File: src/rtl/mem_dump_pkg.sv
// Shared types for the data-memory dump sequencer.
// State encoding, word size and index-width helper.
package mem_dump_pkg;

    localparam int WORD_BYTES = 4;

    typedef enum logic [2:0] {
        IDLE,
        WAIT_HALT,
        READ,
        SEND,
        DONE
    } state_e;

    // A single-word dump still needs a 1-bit index register.
    function automatic int idx_w(input int depth);
        return (depth > 1) ? $clog2(depth) : 1;
    endfunction

endpackage

File: src/rtl/mem_dump_ctrl_mux.sv
// Data-memory port select between the core load/store path and the dump engine.
// The dump side never writes memory.
module mem_port_mux
    import mem_dump_pkg::*;
#(
    parameter int ADDR_W = 32,
    parameter int DATA_W = 32
) (
    input  logic              sel_i,
    input  logic [ADDR_W-1:0] core_addr_i,
    input  logic [DATA_W-1:0] core_wdata_i,
    input  logic              core_we_i,
    input  logic [ADDR_W-1:0] dump_addr_i,
    output logic [ADDR_W-1:0] mem_addr_o,
    output logic [DATA_W-1:0] mem_wdata_o,
    output logic              mem_we_o
);

    always_comb begin
        mem_addr_o  = core_addr_i;
        mem_wdata_o = core_wdata_i;
        mem_we_o    = core_we_i;
        if (sel_i) begin
            mem_addr_o  = dump_addr_i;
            mem_wdata_o = '0;
            mem_we_o    = 1'b0;
        end
    end

endmodule

File: src/rtl/mem_dump_ctrl.sv
// Post-halt debug sequencer: takes over the data-memory port and
// streams every word out over a valid/ready channel.
module mem_dump_ctrl
    import mem_dump_pkg::*;
#(
    parameter int DEPTH  = 256,
    parameter int ADDR_W = 32,
    parameter int DATA_W = 32
) (
    input  logic              clk,
    input  logic              rst,
    input  logic              start_i,
    input  logic              abort_i,
    input  logic              halt_i,
    input  logic [ADDR_W-1:0] core_addr_i,
    input  logic [DATA_W-1:0] core_wdata_i,
    input  logic              core_we_i,
    output logic [DATA_W-1:0] core_rdata_o,
    output logic              core_stall_o,
    output logic [ADDR_W-1:0] mem_addr_o,
    output logic [DATA_W-1:0] mem_wdata_o,
    output logic              mem_we_o,
    input  logic [DATA_W-1:0] mem_rdata_i,
    output logic              dump_valid_o,
    output logic [ADDR_W-1:0] dump_addr_o,
    output logic [DATA_W-1:0] dump_data_o,
    input  logic              dump_ready_i,
    output logic              busy_o,
    output logic              done_o
);

    localparam int IDX_W = idx_w(DEPTH);
    localparam logic [IDX_W-1:0] LAST_IDX = IDX_W'(DEPTH - 1);

    state_e            state_q, state_d;
    logic [IDX_W-1:0]  idx_q, idx_d;
    logic              valid_q, valid_d;
    logic [ADDR_W-1:0] addr_q, addr_d;
    logic [DATA_W-1:0] data_q, data_d;
    logic              done_q, done_d;
    logic              busy_q, busy_d;
    logic              dump_owns;
    logic [ADDR_W-1:0] idx_addr;

    assign dump_owns = (state_q == READ) || (state_q == SEND) || (state_q == DONE);
    assign idx_addr  = ADDR_W'(idx_q) << $clog2(WORD_BYTES);

    always_comb begin
        state_d = state_q;
        idx_d   = idx_q;
        valid_d = valid_q;
        addr_d  = addr_q;
        data_d  = data_q;
        done_d  = 1'b0;
        unique case (state_q)
            IDLE: begin
                if (start_i) state_d = halt_i ? READ : WAIT_HALT;
            end
            WAIT_HALT: begin
                if (halt_i) state_d = READ;
            end
            READ: begin
                data_d  = mem_rdata_i;
                addr_d  = idx_addr;
                valid_d = 1'b1;
                state_d = SEND;
            end
            SEND: begin
                if (valid_q && dump_ready_i) begin
                    valid_d = 1'b0;
                    if (idx_q == LAST_IDX) begin
                        state_d = DONE;
                        done_d  = 1'b1;
                    end else begin
                        idx_d   = idx_q + IDX_W'(1);
                        state_d = READ;
                    end
                end
            end
            DONE: begin
                idx_d   = '0;
                state_d = IDLE;
            end
            default: state_d = IDLE;
        endcase
        // Abort beats a same-cycle handshake and suppresses the done pulse.
        if (abort_i && state_q != IDLE) begin
            state_d = IDLE;
            valid_d = 1'b0;
            idx_d   = '0;
            done_d  = 1'b0;
        end
        busy_d = (state_d != IDLE);
    end

    always_ff @(posedge clk or negedge rst) begin
        if (!rst) begin
            state_q <= IDLE;
            idx_q   <= '0;
            valid_q <= 1'b0;
            addr_q  <= '0;
            data_q  <= '0;
            done_q  <= 1'b0;
            busy_q  <= 1'b0;
        end else begin
            state_q <= state_d;
            idx_q   <= idx_d;
            valid_q <= valid_d;
            addr_q  <= addr_d;
            data_q  <= data_d;
            done_q  <= done_d;
            busy_q  <= busy_d;
        end
    end

    mem_port_mux #(
        .ADDR_W(ADDR_W),
        .DATA_W(DATA_W)
    ) u_mux (
        .sel_i       (dump_owns),
        .core_addr_i (core_addr_i),
        .core_wdata_i(core_wdata_i),
        .core_we_i   (core_we_i),
        .dump_addr_i (idx_addr),
        .mem_addr_o  (mem_addr_o),
        .mem_wdata_o (mem_wdata_o),
        .mem_we_o    (mem_we_o)
    );

    assign core_rdata_o = mem_rdata_i;
    assign core_stall_o = dump_owns;
    assign dump_valid_o = valid_q;
    assign dump_addr_o  = addr_q;
    assign dump_data_o  = data_q;
    assign busy_o       = busy_q;
    assign done_o       = done_q;

endmodule
File: config.mk
export PLATFORM = ihp-sg13g2
export DESIGN_NAME = mem_dump_ctrl
export DESIGN_NICKNAME = d
export VERILOG_FILES = /design/src/rtl/mem_dump_pkg.sv /design/src/rtl/mem_dump_ctrl_mux.sv /design/src/rtl/mem_dump_ctrl.sv
export SDC_FILE = /design/constraint.sdc
export NUM_CORES = 1
export LEC_CHECK = 0
export BUFFER_PORTS_ARGS = -buffer_cell sg13g2_buf_4
export CORE_ASPECT_RATIO = 0.6
export CORE_MARGIN = 20
export CORE_UTILIZATION = 40
export CTS_CLUSTER_SIZE = 4
export DETAILED_ROUTE_END_ITERATION = 10
export PLACE_DENSITY = 0.9
export SYNTH_ARGS = -nofsm -noshare
export SYNTH_HDL_FRONTEND = slang
export SYNTH_SLANG_ARGS = --single-unit
File: constraint.sdc
create_clock -name clk -period 1.3 [get_ports clk]
set_input_delay 0.26 -clock clk [delete_from_list [all_inputs] [get_ports clk]]
set_output_delay 0.26 -clock clk [all_outputs]
set_load 0.02 [all_outputs]
File: ihp-sg13g2_excerpts/config.mk
# Excerpt of ihp-sg13g2/config.mk
# A value set with ?= is a default, which the design's own settings replace.
export DONT_USE_CELLS += \
sg13g2_lgcp_1 \
sg13g2_sighold \
sg13g2_slgcp_1 \
sg13g2_dfrbp_2
export CORE_MARGIN ?= 17.5
export PLACE_DENSITY ?= 0.65
export MIN_ROUTING_LAYER    ?= Metal2
export MAX_ROUTING_LAYER    ?= Metal5
File: ihp-sg13g2_excerpts/tech.lef
# Excerpt of ihp-sg13g2/lef/sg13g2_tech.lef
LAYER Metal1
  TYPE ROUTING ;
  DIRECTION HORIZONTAL ;
  PITCH 0.42 ;
  WIDTH 0.16 ;
END Metal1
LAYER Metal2
  TYPE ROUTING ;
  DIRECTION VERTICAL ;
  PITCH 0.48 ;
  WIDTH 0.20 ;
END Metal2
LAYER Metal3
  TYPE ROUTING ;
  DIRECTION HORIZONTAL ;
  PITCH 0.42 ;
  WIDTH 0.20 ;
END Metal3
LAYER Metal4
  TYPE ROUTING ;
  DIRECTION VERTICAL ;
  PITCH 0.48 ;
  WIDTH 0.20 ;
END Metal4
LAYER Metal5
  TYPE ROUTING ;
  DIRECTION HORIZONTAL ;
  PITCH 0.42 ;
  WIDTH 0.20 ;
END Metal5
# Excerpt of ihp-sg13g2/lef/sg13g2_stdcell.lef
SITE CoreSite
  CLASS CORE ;
  SIZE 0.48 BY 3.78 ;
END CoreSite
File: ihp-sg13g2_excerpts/setRC.tcl
# Excerpt of ihp-sg13g2/setRC.tcl
# Resistance in kohm and capacitance in pF, per um of wire. Final timing uses extracted values instead.
set_layer_rc -layer Metal2 -resistance 2.53519E-03 -capacitance 1.69121E-04
set_layer_rc -layer Metal3 -resistance 1.54329E-03 -capacitance 1.82832E-04
set_layer_rc -layer Metal4 -resistance 6.31424E-04 -capacitance 1.66454E-04
set_layer_rc -layer Metal5 -resistance 6.84051E-04 -capacitance 8.57431E-05
set_wire_rc -signal -resistance 2.07259E-03 -capacitance 1.73072E-04
set_wire_rc -clock -resistance 2.48603E-03 -capacitance 1.44812E-04
File: ihp-sg13g2_excerpts/cells.lib
/* Excerpt of the cell library that the flow read, with its values unchanged. Cells: for some kinds
   of gate, the type with the most instances after synthesis of the first run. Some cells of the
   worst setup path after synthesis of the first run are included. Some of that path's arcs have
   their delay table, with only the index points near the path's slews and loads. Other cells,
   attributes and tables are omitted. */
/* ihp-sg13g2/lib/sg13g2_stdcell_typ_1p20V_25C.lib */
library (sg13g2_stdcell_typ_1p20V_25C) {
  delay_model : table_lookup;
  capacitive_load_unit (1,pf);
  leakage_power_unit : "1pW";
  time_unit : "1ns";
  voltage_unit : "1V";
  nom_temperature : 25;
  nom_voltage : 1.2;
  operating_conditions (sg13g2_stdcell_typ_1p20V_25C) {
    process : 1;
    temperature : 25;
    voltage : 1.2;
  }
  lu_table_template (TIMING_DELAY_7x7ds1) {
    variable_1 : input_net_transition;
    variable_2 : total_output_net_capacitance;
  }
  cell (sg13g2_a21oi_1) {
    area : 9.072;
    pin (Y) {
      direction : "output";
      function : "!((A1*A2)+B1)";
      max_capacitance : 0.3;
      timing () {
        related_pin : "A2";
        timing_sense : negative_unate;
        timing_type : combinational;
        cell_fall (TIMING_DELAY_7x7ds1) {
          index_1 ("0.0186, 0.0966, 0.174");
          index_2 ("0.001, 0.0234");
          values ( \
            "0.0437264, 0.138243", \
            "0.0725252, 0.175583", \
            "0.0914559, 0.207923" \
          );
        }
      }
    }
    pin (A1) {
      direction : "input";
      capacitance : 0.00301392;
      rise_capacitance : 0.00298592;
      fall_capacitance : 0.00304192;
    }
    pin (A2) {
      direction : "input";
      capacitance : 0.00304949;
      rise_capacitance : 0.00309582;
      fall_capacitance : 0.00300316;
    }
    pin (B1) {
      direction : "input";
      capacitance : 0.00287829;
      rise_capacitance : 0.0029488;
      fall_capacitance : 0.00280779;
    }
  }
  cell (sg13g2_and2_1) {
    area : 9.072;
    cell_leakage_power : 137.61;
    pin (X) {
      direction : "output";
      function : "(A*B)";
      max_capacitance : 0.3;
    }
    pin (A) {
      direction : "input";
      capacitance : 0.00254256;
      rise_capacitance : 0.00254437;
      fall_capacitance : 0.00254074;
    }
    pin (B) {
      direction : "input";
      capacitance : 0.00253612;
      rise_capacitance : 0.0025895;
      fall_capacitance : 0.00248274;
    }
  }
  cell (sg13g2_buf_1) {
    area : 7.2576;
    cell_leakage_power : 110.317;
    pin (X) {
      direction : "output";
      function : "A";
      max_capacitance : 0.3;
      timing () {
        related_pin : "A";
        timing_sense : positive_unate;
        timing_type : combinational;
        cell_fall (TIMING_DELAY_7x7ds1) {
          index_1 ("0.0186, 0.0966");
          index_2 ("0.0234, 0.039");
          values ( \
            "0.107891, 0.142774", \
            "0.142136, 0.177085" \
          );
        }
      }
    }
    pin (A) {
      direction : "input";
      capacitance : 0.00226339;
      rise_capacitance : 0.00229273;
      fall_capacitance : 0.00223405;
    }
  }
  cell (sg13g2_dfrbpq_1) {
    area : 48.9888;
    cell_leakage_power : 510.516;
    pin (Q) {
      direction : "output";
      function : "IQ";
      max_capacitance : 0.3;
      timing () {
        related_pin : "CLK";
        timing_sense : non_unate;
        timing_type : rising_edge;
        cell_rise (TIMING_DELAY_7x7ds1) {
          index_1 ("0.0186, 0.0966, 0.174");
          index_2 ("0.0234, 0.039, 0.0648");
          values ( \
            "0.221556, 0.264872, 0.336742", \
            "0.259702, 0.303134, 0.374646", \
            "0.28525, 0.328671, 0.400172" \
          );
        }
      }
    }
    pin (CLK) {
      direction : "input";
      capacitance : 0.00276968;
      rise_capacitance : 0.00296935;
      fall_capacitance : 0.00253673;
    }
    pin (D) {
      direction : "input";
      capacitance : 0.00141962;
      rise_capacitance : 0.00140953;
      fall_capacitance : 0.00142972;
    }
    pin (RESET_B) {
      direction : "input";
      capacitance : 0.00508666;
      rise_capacitance : 0.00509659;
      fall_capacitance : 0.00507838;
    }
    ff (IQ,IQN) {
      clear : "RESET_B'";
      clocked_on : "CLK";
      next_state : "D";
    }
  }
  cell (sg13g2_mux2_1) {
    area : 18.144;
    cell_leakage_power : 246.339;
    pin (X) {
      direction : "output";
      function : "(!S*A0)+(S*A1)";
      max_capacitance : 0.3;
    }
    pin (A0) {
      direction : "input";
      capacitance : 0.00278055;
      rise_capacitance : 0.00282301;
      fall_capacitance : 0.00273808;
    }
    pin (A1) {
      direction : "input";
      capacitance : 0.00288461;
      rise_capacitance : 0.0029269;
      fall_capacitance : 0.00284232;
    }
    pin (S) {
      direction : "input";
      capacitance : 0.00505031;
      rise_capacitance : 0.00509659;
      fall_capacitance : 0.00500403;
    }
  }
  cell (sg13g2_nor2b_1) {
    area : 9.072;
    pin (Y) {
      direction : "output";
      function : "!(A+!B_N)";
      max_capacitance : 0.3;
      timing () {
        related_pin : "B_N";
        timing_sense : positive_unate;
        timing_type : combinational;
        cell_rise (TIMING_DELAY_7x7ds1) {
          index_1 ("0.0186, 0.0966, 0.174");
          index_2 ("0.001, 0.0234");
          values ( \
            "0.0718906, 0.203199", \
            "0.105429, 0.236985", \
            "0.126989, 0.258726" \
          );
        }
      }
    }
    pin (A) {
      direction : "input";
      capacitance : 0.00292348;
      rise_capacitance : 0.00299738;
      fall_capacitance : 0.00284958;
    }
    pin (B_N) {
      direction : "input";
      capacitance : 0.00226593;
      rise_capacitance : 0.00229613;
      fall_capacitance : 0.00223574;
    }
  }
  cell (sg13g2_o21ai_1) {
    area : 9.072;
    pin (Y) {
      direction : "output";
      function : "!((A1+A2)*B1)";
      max_capacitance : 0.3;
      timing () {
        related_pin : "A2";
        timing_sense : negative_unate;
        timing_type : combinational;
        cell_rise (TIMING_DELAY_7x7ds1) {
          index_1 ("0.0966, 0.174");
          index_2 ("0.001, 0.0234");
          values ( \
            "0.0878974, 0.251992", \
            "0.108542, 0.286795" \
          );
        }
      }
    }
    pin (A1) {
      direction : "input";
      capacitance : 0.00337155;
      rise_capacitance : 0.00346418;
      fall_capacitance : 0.00327892;
    }
    pin (A2) {
      direction : "input";
      capacitance : 0.0033406;
      rise_capacitance : 0.00352754;
      fall_capacitance : 0.00315366;
    }
    pin (B1) {
      direction : "input";
      capacitance : 0.00320963;
      rise_capacitance : 0.00329962;
      fall_capacitance : 0.00311964;
    }
  }
}
Cells and area after synthesis of the first run, for the excerpt's cell types
{"cell_type": "buf_1", "n": 65, "total_area_um2": 471.7}
{"cell_type": "and2_1", "n": 60, "total_area_um2": 544.3}
{"cell_type": "dfrbpq_1", "n": 53, "total_area_um2": 2596.4}
{"cell_type": "mux2_1", "n": 39, "total_area_um2": 707.6}
{"cell_type": "o21ai_1", "n": 15, "total_area_um2": 136.1}
{"cell_type": "a21oi_1", "n": 8, "total_area_um2": 72.6}
{"cell_type": "nor2b_1", "n": 4, "total_area_um2": 36.3}
{"cell_type": "types not in the excerpt (20)", "n": 75, "total_area_um2": 709.1}
{"cell_type": "total", "n": 319, "total_area_um2": 5274.1}

Cell delays on the worst setup path before layout of the first run
No wires, ideal clock.
{"block": "synth_launch", "kind": "flip-flop to output port", "launch_clk_at_ns": 0.0000}
{"cell_type": "dfrbpq_1", "arc": "CLK -> Q", "edges": "rise -> rise", "input_transition_ns": 0.0000, "fanout": 8, "load_pF": 0.0392, "arc_delay_ns": 0.2564, "out_arrival_ns": 0.2564}
{"cell_type": "nor2b_1", "arc": "B_N -> Y", "edges": "rise -> rise", "input_transition_ns": 0.1666, "fanout": 2, "load_pF": 0.0063, "arc_delay_ns": 0.1559, "out_arrival_ns": 0.4124}
{"cell_type": "a21oi_1", "arc": "A2 -> Y", "edges": "rise -> fall", "input_transition_ns": 0.0716, "fanout": 2, "load_pF": 0.0045, "arc_delay_ns": 0.0788, "out_arrival_ns": 0.4912}
{"cell_type": "buf_1", "arc": "A -> X", "edges": "fall -> fall", "input_transition_ns": 0.0540, "fanout": 10, "load_pF": 0.0248, "arc_delay_ns": 0.1267, "out_arrival_ns": 0.6179}
{"cell_type": "buf_1", "arc": "A -> X", "edges": "fall -> fall", "input_transition_ns": 0.0844, "fanout": 10, "load_pF": 0.0305, "arc_delay_ns": 0.1527, "out_arrival_ns": 0.7706}
{"cell_type": "o21ai_1", "arc": "A2 -> Y", "edges": "fall -> rise", "input_transition_ns": 0.1014, "fanout": 1, "load_pF": 0.0200, "arc_delay_ns": 0.2291, "out_arrival_ns": 0.9997}
{"block": "synth_path_end", "arrival_ns": 0.9997, "required_time_ns": 1.0400, "setup_slack_ns": 0.0403}

==> summary.txt, run 1 <==
Status
  – Status: complete, no violations

Clock network
  – Clk buf depth: 2
  – Worst-Skew Late Latency: between 0.15 and 0.2 ns
  – Sink Count: 53
  – Root buffer cell: buf_8
  – CTS buffer count: 9
  – Reg clk slew, reported paths: 0.03 ns
  – H-tree depth: 3
  – CTS tree: built

Place
  – IO buf count: 243
  – Placed cell area: 8730 µm²
  – Hpwl dp: about 16 mm
  – DP Cell Count: 547
  – Place WS: 0.0108 ns
  – GP Congestion: 0.664

Timing
  – Final setup violation count: 0
  – Measured slew at the worst slew-check pin: about 0.23 ns
  – F_max: 0.779 GHz
  – Tmin final: between 1 and 1.5 ns
  – RSZ-0062 raised after global routing: yes
  – Post-route setup slack: 0.0166 ns
  – Final Hold Viols: 0
  – Hold_ws: between 0.2 and 0.3 ns
  – Part of the cycle the worst path needs: 98.7%
  – Final Skew: 0.00432 ns
  – Final Slew Violations: 0
  – Max-fanout violation count: 0
  – Rel. slew slack: 90.8%
  – Setup TNS Final: 0 ns

Finish
  – Area growth, synth to finish: 75.2%
  – Inserted Diodes: 0
  – Post-Layout Cell Count: 566
  – Finished Cell Area: 9240 µm²
  – Fillers: 509
  – Area occupied by multi-input gates: just over 2000 µm²
  – Register area: 2600 µm²
  – Number of nets in the layout: 668
  – Share of layout cells above drive strength 1: 51.6%

Global routing
  – Initial antenna violation count: 0
  – Vias in the first global route: 3,245
  – Global-route wire length before repair: 26.5 mm
  – Pin count of the biggest net entering global routing: 9
  – GR Util All Layers: 10.1%
  – Gr ovfl total: 0

Synthesis
  – Synth top area share: about half
  – Main area contributors after synthesis: dfrbpq_1 49%, mux2_1 13%, and2_1 10%
  – Syn avg cell area: 16.5 µm²
  – YS warnings: 1
  – Synth Instances: 319
  – Sequential area share after synthesis: a little under 50%
  – Synth Register Bits: 53
  – Post-synth cell types: 27
  – Mapped cell area: 5270 µm²
  – Cell accounting for the most synthesized area: dfrbpq_1

Pwr
  – Worst VDD drop: 0.0113 V
  – Static Leak: 297 nW
  – Pwr dens: 976 nW/µm²

Worst setup path
  – R2R depth: 6
  – CP startpoint: done_o$_DFF_PN0_
  – Crit path kind: flop to output pin
  – Reg2Reg Launch Point: done_o$_DFF_PN0_
  – Reg2Reg Setup Slack: 0.10 ns
  – Startpoint Class: flop
  – Worst Path Required: roughly 1.0 ns
  – Worst-path maximum fanout: 7
  – Crit Reg-Reg Endpoint: dump_addr_o[2]$_DFFE_PN0P_
  – CP Capture Point: mem_addr_o[27]
  – Crit path DAT: 1.02 ns
  – Nature of the critical path endpoint: output pin

Route
  – Via-per-instance ratio: 5.14
  – DR vias: 2,911
  – WL final: 18.4 mm
  – First drt pass iteration count: 4
  – Post-DR wirelength/cell: 32.5 µm
  – DRT iter0 DRCs: 115
  – Post-route ant nets: 0
  – Drt drc: 0

Floorplanning
  – Die height: 129 µm
  – Die width: 188 µm
  – Die area: between 20,000 and 25,000 µm²
  – Well Taps: 0
  – Initial Utilization: 42.9%
  – Core ar.: approximately 12,000 µm²
  – Row count: 22
  – # IOs: 268

Min path
  – Hold WC Path Type: input port to flop

Flow run
  – Max_cap viols: 0
per-stage QoR:
step | total power [mW] | utilization, %
6_report | 9.02 | 75.2
3_5_place_dp | 7.86 | 71.0
2_1_floorplan | 5.61 | -
3_3_place_gp | 7.76 | 71.0
4_1_cts | 8.91 | 73.9
5_1_grt | 9.43 | 75.2
cells by family (layout without fill, tap and decap cells):
kind of cell    count (synthesis)  in the layout  share of synthesized area [%]
compound gates                 34             34                           6.32
other cells                     1             24                          0.138
simple gates                  105            105                           18.2
flops                          53             53                           49.2
buf+inv                        86            310                           12.3
mux                            40             40                           13.8
flip-flops by register name (all words and copies together) (netlist names):
signal	count
dump_valid_o	1
state_q	2
idx_q	8
dump_data_o	32
dump_addr_o	8
busy_o	1
done_o	1
where the power goes:
group,total (mW),switching (mW),internal [mW]
sequential,3.53,0.302,3.22
combinational,4.60,2.06,2.54
clock,0.896,0.379,0.516
total,9.02,2.74,6.28
cells in the final DEF (no fill, tap or decap), drive strengths merged:
| master | instances |
|---|---|
| mux2 | 40 |
| o21ai | 15 |
| nor2 | 2 |
| nor3 | 2 |
| or2 | 4 |
| and4 | 2 |
| a21oi | 8 |
| a21o | 1 |
| and2 | 61 |
| nand3 | 9 |
| inv | 16 |
| nand2b | 4 |
| buf | 294 |
| dfrbpq | 53 |
| a221oi | 1 |
| or4 | 1 |
| nor2b | 4 |
| nand2 | 12 |
| tielo | 24 |
| nand4 | 4 |
| a22oi | 9 |
cells in the mapped netlist:
cell type / number
nand2b_1: 4
nor2_1: 2
and2_1: 60
nand4_1: 4
a221oi_1: 1
a22oi_1: 9
a21oi_1: 8
o21ai_1: 15
nand2_1: 12
and2_2: 1
or4_1: 1
dfrbpq_1: 53
or2_1: 4
tielo: 1
mux2_2: 1
mux2_1: 39
nor3_2: 1
nor3_1: 1
buf_4: 1
buf_1: 65
nand3_1: 9
buf_2: 5
inv_1: 13
and4_1: 2
nor2b_1: 4
a21o_1: 1
buf_8: 2
metal layers:
layer	up-vias	routed length, µm	GRT usage (%)	part of all wire (%)
Metal1	1516	-	-	-
Metal2	1350	9870	24.8	54
Metal3	43	8330	16.6	45
Metal4	2	169	0.0388	0.92
Metal5	-	3	0	0.016
critical path, cell delays in order, from the launching register on:
cell and delay, ns:
dfrbpq_2 0.21, nor2b_2 0.13, a21oi_2 0.07, buf_8 0.10, buf_8 0.08, buf_8 0.08
and2_1 0.09, buf_8 0.08
layout make-up:
type	instances	area share, %
clock buffers	9	2.30
clock inverters	3	0.177
multi-input cells	179	22.1
tie cells	24	1.88
inverters	13	0.785
flip-flops and latches	53	28.2
repair buffers	285	44.6
worst min path at each step:
stage	slack, ns	startpoint	cells past startpoint	to
floorplan	0.31	idx_q[3]$_DFFE_PN0P_	1	dump_addr_o[5]$_DFFE_PN0P_
global placement	0.31	dump_data_o[31]$_DFFE_PN0P_	1	dump_data_o[31]$_DFFE_PN0P_
detailed placement	0.31	dump_data_o[26]$_DFFE_PN0P_	1	dump_data_o[26]$_DFFE_PN0P_
CTS	0.27	mem_rdata_i[25]	2	dump_data_o[25]$_DFFE_PN0P_
global route	0.27	mem_rdata_i[25]	2	dump_data_o[25]$_DFFE_PN0P_
finish	0.28	mem_rdata_i[28]	2	dump_data_o[28]$_DFFE_PN0P_
repair_timing:
item | in CTS | in global routing
endpoints found under the setup margin | 65 | 49
gates resized for setup | 22 | 16
setup buffers | 4 | 3
hold buffers | 0 | 0
cloned | 0 | 0
pin swaps | 4 | 7
Note: power is estimated with default switching activity, not from simulation.
==> inputs of run 2 (changes only) <==
--- a/config.mk
+++ b/config.mk
@@ -12,6 +12,7 @@
 export CTS_CLUSTER_SIZE = 4
 export DETAILED_ROUTE_END_ITERATION = 10
 export PLACE_DENSITY = 0.9
+export SETUP_SLACK_MARGIN = 0.15
 export SYNTH_ARGS = -nofsm -noshare
 export SYNTH_HDL_FRONTEND = slang
 export SYNTH_SLANG_ARGS = --single-unit
==> summary.txt, run 2 (synthesis results as in run 1) <==
Worst setup path
  – Worst Path Required: 1.04 ns
  – Worst-path maximum fanout: 8
  – Crit path kind: flop to output pin
  – Startpoint Class: flop
  – Nature of the critical path endpoint: output pin
  – Crit path DAT: 1.08 ns

Finish
  – Max reg flops: 32
  – Area occupied by multi-input gates: about 2100 µm²
  – Finished Cell Area: 9780 µm²
  – Post-Layout Cell Count: 585
  – Inserted Diodes: 0
  – Most frequent cells in the layout: 229 x buf_4, 53 x and2_1, 51 x dfrbpq_1
  – Number of nets in the layout: 683
  – Final Util: 79.5%
  – Register area: 2600 µm²
  – Area growth, synth to finish: 85.4%
  – Fillers: 449
  – Share of layout cells above drive strength 1: 52.3%
  – Commonest non-fill, non-tap cell in the layout: buf_4

Pwr
  – Worst VDD drop: 0.0364 V
  – Reg power frac: between 30 and 40%
  – Sw Pwr: 2.90 mW
  – Pwr dens: 997 nW/µm²
  – Int Power: between 6 and 7 mW
  – Clock power frac: about a tenth
  – Comb power frac: 54.4%
  – Sw Ratio: 29.7%
  – Static Leak: 285 nW

Timing
  – Post-route setup slack: -0.0361 ns
  – Rel. slew slack: 90.8%
  – Part of the cycle the worst path needs: 103%
  – RSZ-0062 raised after global routing: yes
  – Tmin final: 1.34 ns
  – Max-fanout violation count: 0
  – Final Skew: 0.00253 ns
  – Setup TNS Final: -0.221 ns
  – Final Slew Violations: 0
  – Final setup violation count: 20
  – F_max: around 0.75 GHz
  – Final Hold Viols: 0
  – Measured slew at the worst slew-check pin: about 0.23 ns

Route
  – DRT iter0 DRCs: 121
  – First drt pass iteration count: 4
  – WL final: 19.1 mm
  – DRT Metal2 WL: ~11 mm
  – Metal3 WL: 8.20 mm
  – Post-route ant nets: 0
  – Metal4 Routed Length: 333 µm
  – Drt drc: 0
  – Via-per-instance ratio: 5.12
  – DR vias: 2,998
  – Post-DR wirelength/cell: 32.7 µm

Floorplanning
  – Die area: roughly 24,000 µm²
  – Row count: 22
  – # IOs: 268
  – Initial Utilization: 42.9%
  – Die width: 188 µm
  – Well Taps: 0
  – Die height: ~130 µm
  – Core ar.: 12,300 µm²

Min path
  – Hold WC Path Type: input port to flop

Clock network
  – CTS buffer count: 9
  – Worst-Skew Late Latency: about 0.17 ns
  – H-tree depth: 3
  – Post-CTS Hold Buffers: 0
  – Reg clk slew, reported paths: ~0.03 ns
  – Sink Count: 53
  – Root buffer cell: buf_8
  – CTS tree: built
  – Clk buf depth: 2

Global routing
  – GR Util All Layers: approximately 10%
  – Gr ovfl total: 0
  – Global-route wire length before repair: between 20 and 30 mm
  – Pin count of the biggest net entering global routing: 9
  – Initial antenna violation count: 0
  – Vias in the first global route: 3,254

Status
  – Failing checks: negative setup slack
  – Status: complete, but fails checks

Place
  – GP Congestion: 0.649
  – Hpwl dp: 16.1 mm
  – Placed cell area: 8740 µm²
  – DP Cell Count: about 550
  – IO buf count: approximately 240

Flow run
  – Max_cap viols: 0
[run 2: cell count changes in the layout (fill, tap and decap cells not counted), moves of 2 or more]
cell,previous run,this run
and2_2,6,8
buf_8,28,41
buf_2,12,10
and2_1,55,53
buf_1,17,27
buf_16,0,6
buf_4,237,229
[run 2: path summary, 6_finish.rpt]
| check | from | end | slack [ns] | cells after the start |
|---|---|---|---|---|
| worst max-delay path | done_o$_DFF_PN0_ | mem_addr_o[4] | -0.04 | 6 |
| worst max register to register | done_o$_DFF_PN0_ | dump_data_o[14]$_DFFE_PN0P_ | 0.09 | 9 |
| max in group asynchronous | rst | dump_data_o[17]$_DFFE_PN0P_ | 0.67 | 3 |
| worst min-delay path | mem_rdata_i[25] | dump_data_o[25]$_DFFE_PN0P_ | 0.28 | 2 |
| worst min register to register | dump_data_o[9]$_DFFE_PN0P_ | dump_data_o[9]$_DFFE_PN0P_ | 0.32 | 1 |
| min in group asynchronous | rst | dump_data_o[25]$_DFFE_PN0P_ | 0.31 | 1 |
[run 2: cell type report]
class | count | share of cell area (%)
sequential | 53 | 26.6
clock buffer | 13 | 2.47
multi-input combinational | 179 | 21.1
clock inverter | 3 | 0.167
timing repair buffer | 300 | 47.1
inverter | 13 | 0.761
tie | 24 | 1.78
[run 2: what timing repair did]
action / 4_1_cts / 5_1_grt
pin swaps: 11 / 13
setup buffers: 8 / 14
gates resized for setup: 37 / 45
endpoints found under the setup margin: 101 / 107
[run 2: critical path, stage by stage (launching register included)]
cell and delay (ns):
dfrbpq_2 0.21, nor2b_2 0.14, a21oi_2 0.09, buf_8 0.11
buf_16 0.08, o21ai_1 0.13, buf_4 0.14
[run 2: stage by stage]
step | setup WS, ns | hold slack [ns] | total power, mW
after CTS | 0.0174 | 0.270 | 9.19
after detailed placement | -0.0121 | 0.312 | 7.86
after global placement | 0.0544 | 0.299 | 7.76
after floorplan | 0.164 | 0.308 | 5.61
final | -0.0361 | 0.283 | 9.75
after global routing | -0.107 | 0.267 | 10.1
[run 2: power groups by stage]
stage                     Combinational [mW]  Sequential [mW]  Clock, mW
after floorplan                         1.82             3.80          0
after global placement                  4.27             3.49          0
after detailed placement                4.35             3.52          0
after CTS                               4.72             3.51      0.959
after global routing                    5.57             3.55       1.01
final                                   5.30             3.51      0.942
[run 2: layer usage]
layer | share of wire [%] | GRT usage (%)
Metal3 | 43 | 15.8
Metal5 | 0 | 0
Metal2 | 55 | 25.7
Metal4 | 1.7 | 0
==> inputs of run 3 (changes only) <==
--- a/config.mk
+++ b/config.mk
@@ -5,14 +5,16 @@
 export SDC_FILE = /design/constraint.sdc
 export NUM_CORES = 1
 export LEC_CHECK = 0
+export ABC_CLOCK_PERIOD_IN_PS = 1300
 export BUFFER_PORTS_ARGS = -buffer_cell sg13g2_buf_4
 export CORE_ASPECT_RATIO = 0.6
 export CORE_MARGIN = 20
 export CORE_UTILIZATION = 40
 export CTS_CLUSTER_SIZE = 4
 export DETAILED_ROUTE_END_ITERATION = 10
-export PLACE_DENSITY = 0.9
-export SETUP_SLACK_MARGIN = 0.15
+export PLACE_DENSITY = 0.89
+export SETUP_SLACK_MARGIN = 0.2
 export SYNTH_ARGS = -nofsm -noshare
 export SYNTH_HDL_FRONTEND = slang
+export SYNTH_HIERARCHICAL = 1
 export SYNTH_SLANG_ARGS = --single-unit
==> summary.txt, run 3 <==
Timing
  – Final Hold Viols: 0
  – Rel. slew slack: 90.7%
  – Final Skew: ~0.0032 ns
  – RSZ-0062 raised after global routing: yes
  – Final Slew Violations: 0
  – F_max: roughly 0.73 GHz
  – Post-route setup slack: -0.0719 ns
  – Measured slew at the worst slew-check pin: 0.232 ns
  – Part of the cycle the worst path needs: 106%
  – Tmin final: 1.37 ns
  – Setup TNS Final: -2.06 ns
  – Max-fanout violation count: 0
  – Final setup violation count: 59

Worst setup path
  – Nature of the critical path endpoint: output pin
  – Crit path kind: flop to output pin
  – Startpoint Class: flop
  – Crit Reg-Reg Endpoint: idx_q[5]$_DFFE_PN0P_
  – Worst path max stage delay: 0.20 ns
  – Reg2Reg Setup Slack: 0.09 ns
  – Worst path slowest cell: dfrbpq_2
  – R2R depth: 9
  – Worst path cell trace: nor2b_2 > a21o_2 > buf_8 > buf_16 > buf_1 > nor2b_2 > buf_8
  – Worst-path maximum fanout: 8
  – Crit path DAT: 1.11 ns
  – Worst Path Required: about 1.0 ns
  – Reg2Reg Launch Point: state_q[1]$_DFF_PN0_

Min path
  – Hold WC Path Type: input port to flop
  – Sink of the worst hold path: dump_data_o[6]$_DFFE_PN0P_
  – Hold depth: 2
  – Hold Path Origin: mem_rdata_i[6]

Clock network
  – H-tree depth: 3
  – Clk buf depth: 2
  – CTS buffer count: 9
  – Root buffer cell: buf_8
  – Reg clk slew, reported paths: about 0.030 ns
  – Worst-Skew Late Latency: 0.17 ns
  – Sink Count: 53
  – CTS tree: built

Finish
  – Finished Cell Area: around 10,000 µm²
  – Area growth, synth to finish: 82.8%
  – Fillers: around 550
  – Number of nets in the layout: 684
  – Share of layout cells above drive strength 1: 58.2%
  – Most frequent cells in the layout: 219 x buf_4, 56 x mux2_1, 51 x dfrbpq_1
  – Commonest non-fill, non-tap cell in the layout: buf_4
  – Max reg flops: 32
  – Inserted Diodes: 0

Route
  – DRT iter0 DRCs: 112
  – Drt drc: 0
  – DR vias: 2,897
  – First drt pass iteration count: 4
  – Post-DR wirelength/cell: 32.4 µm
  – WL final: between 15 and 20 mm
  – Post-route ant nets: 0
  – Via-per-instance ratio: 4.94

Floorplanning
  – Initial Utilization: roughly 42%
  – Well Taps: 0
  – # IOs: 268
  – Row count: 23
  – Die area: ~25,000 µm²
  – Die width: 192 µm
  – Die height: 131 µm
  – Core ar.: 13,100 µm²

Synthesis
  – Post-synth cell types: 26
  – Synth top area share: 47.0%
  – Mapped cell area: ~5500 µm²
  – Syn avg cell area: between 15 and 20 µm²
  – Synth Flop Type: dfrbpq_1
  – Main area contributors after synthesis: dfrbpq_1 47%, mux2_1 24%, buf_1 7.9%
  – Cell accounting for the most synthesized area: dfrbpq_1
  – Synth Register Bits: 53
  – YS warnings: 4
  – Top cells by count, synth: 73 x mux2_1, 60 x buf_1, 53 x dfrbpq_1
  – Most frequent cell after synthesis: mux2_1
  – Synth Instances: 299
  – Sequential area share after synthesis: 47.0%

Place
  – Hpwl dp: ~16 mm
  – GP Congestion: 0.624
  – Placed cell area: 9200 µm²
  – IO buf count: 243

Global routing
  – Initial antenna violation count: 0
  – Pin count of the biggest net entering global routing: 9
  – GR Util All Layers: 9.82%
  – Global-route wire length before repair: 26.9 mm
  – Gr ovfl total: 0
  – Vias in the first global route: approximately 3,200

Pwr
  – Static Leak: 308 nW
  – Total power: 9.20 mW
  – Pwr dens: 911 nW/µm²
  – Worst VDD drop: 0.0124 V

Flow run
  – Max_cap viols: 0

Status
  – Failing checks: negative setup slack
  – Status: complete, but fails checks
==> run 3: changes by cell type after synthesis, moves of 6 or more <==
cell	previous run	this run
nor2b_1	4	36
inv_1	13	3
nand3_1	9	3
and2_1	60	3
mux2_1	39	73
nor2_1	2	9
a22oi_1	9	2
==> run 3: critical path: cells and delay by family (launching register included) <==
kind	cells	cell delay, ns
flops	1	0.20
buf+inv	4	0.37
simple gates	2	0.17
compound gates	1	0.20
==> run 3: how the worst max path moves through the flow <==
stage / slack [ns] / cells after the start / start / endpoint
3_3_place_gp: 0.09 / 5 / state_q[1]$_DFF_PN0_ / mem_addr_o[17]
5_1_grt: -0.13 / 7 / state_q[1]$_DFF_PN0_ / mem_wdata_o[19]
4_1_cts: -0.06 / 6 / state_q[1]$_DFF_PN0_ / mem_addr_o[1]
3_5_place_dp: 0.06 / 5 / state_q[1]$_DFF_PN0_ / mem_addr_o[17]
2_1_floorplan: 0.15 / 5 / state_q[1]$_DFF_PN0_ / mem_addr_o[14]
6_report: -0.07 / 7 / state_q[1]$_DFF_PN0_ / mem_wdata_o[19]
==> run 3: metrics by stage <==
stage,hold WS (ns),utilization [%],instances,setup WS (ns)
after floorplan,0.294,-,346,0.154
after global placement,0.311,70.0,552,0.0942
after detailed placement,0.313,70.0,552,0.0553
after CTS,0.270,75.6,577,-0.0614
after global routing,0.262,76.8,586,-0.128
final,0.279,76.8,586,-0.0719
==> run 3: cell type report <==
class                           instances  area [µm²]  share of cell area (%)
Timing Repair Buffer                  293        4430                    43.9
Sequential cell                        53        2600                    25.8
Multi-Input combinational cell        173        2440                    24.2
Tie cell                               48         348                    3.45
Clock buffer                           13         241                    2.39
Clock inverter                          3        16.3                   0.162
Inverter                                3        16.3                   0.162
==> run 3: power breakdown <==
part	internal [mW]	total, mW	switching (mW)
sequential	3.01	3.23	0.219
clock	0.552	0.960	0.409
combinational	2.90	5.01	2.10
total	6.46	9.20	2.73
==> run 3: cell families (layout without fill, tap and decap cells) <==
group | count (synthesis) | in the layout | share of synthesized area [%]
AOI/OAI and AO/OA | 24 | 24 | 4.14
and+or+nand+nor | 76 | 76 | 12.7
muxes | 73 | 73 | 24.0
buffers and inverters | 72 | 312 | 12.0
other | 1 | 48 | 0.131
DFF | 53 | 53 | 47.0
==> run 3: layer usage <==
metal	share of wire [%]	routed length (µm)	GRT usage [%]	vias up
Metal4	0.58	111	0	0
Metal2	54	10300	24.2	1344
Metal3	45	8550	16.0	25
Metal1	-	-	-	1528
Metal5	0	0	0	-
==> run 3: timing repair <==
action                     CTS  global route
hold buffers                 0             0
setup buffers                9             9
setup endpoints to repair  102           110
gates resized for setup     44            16
pin swaps                    5            16
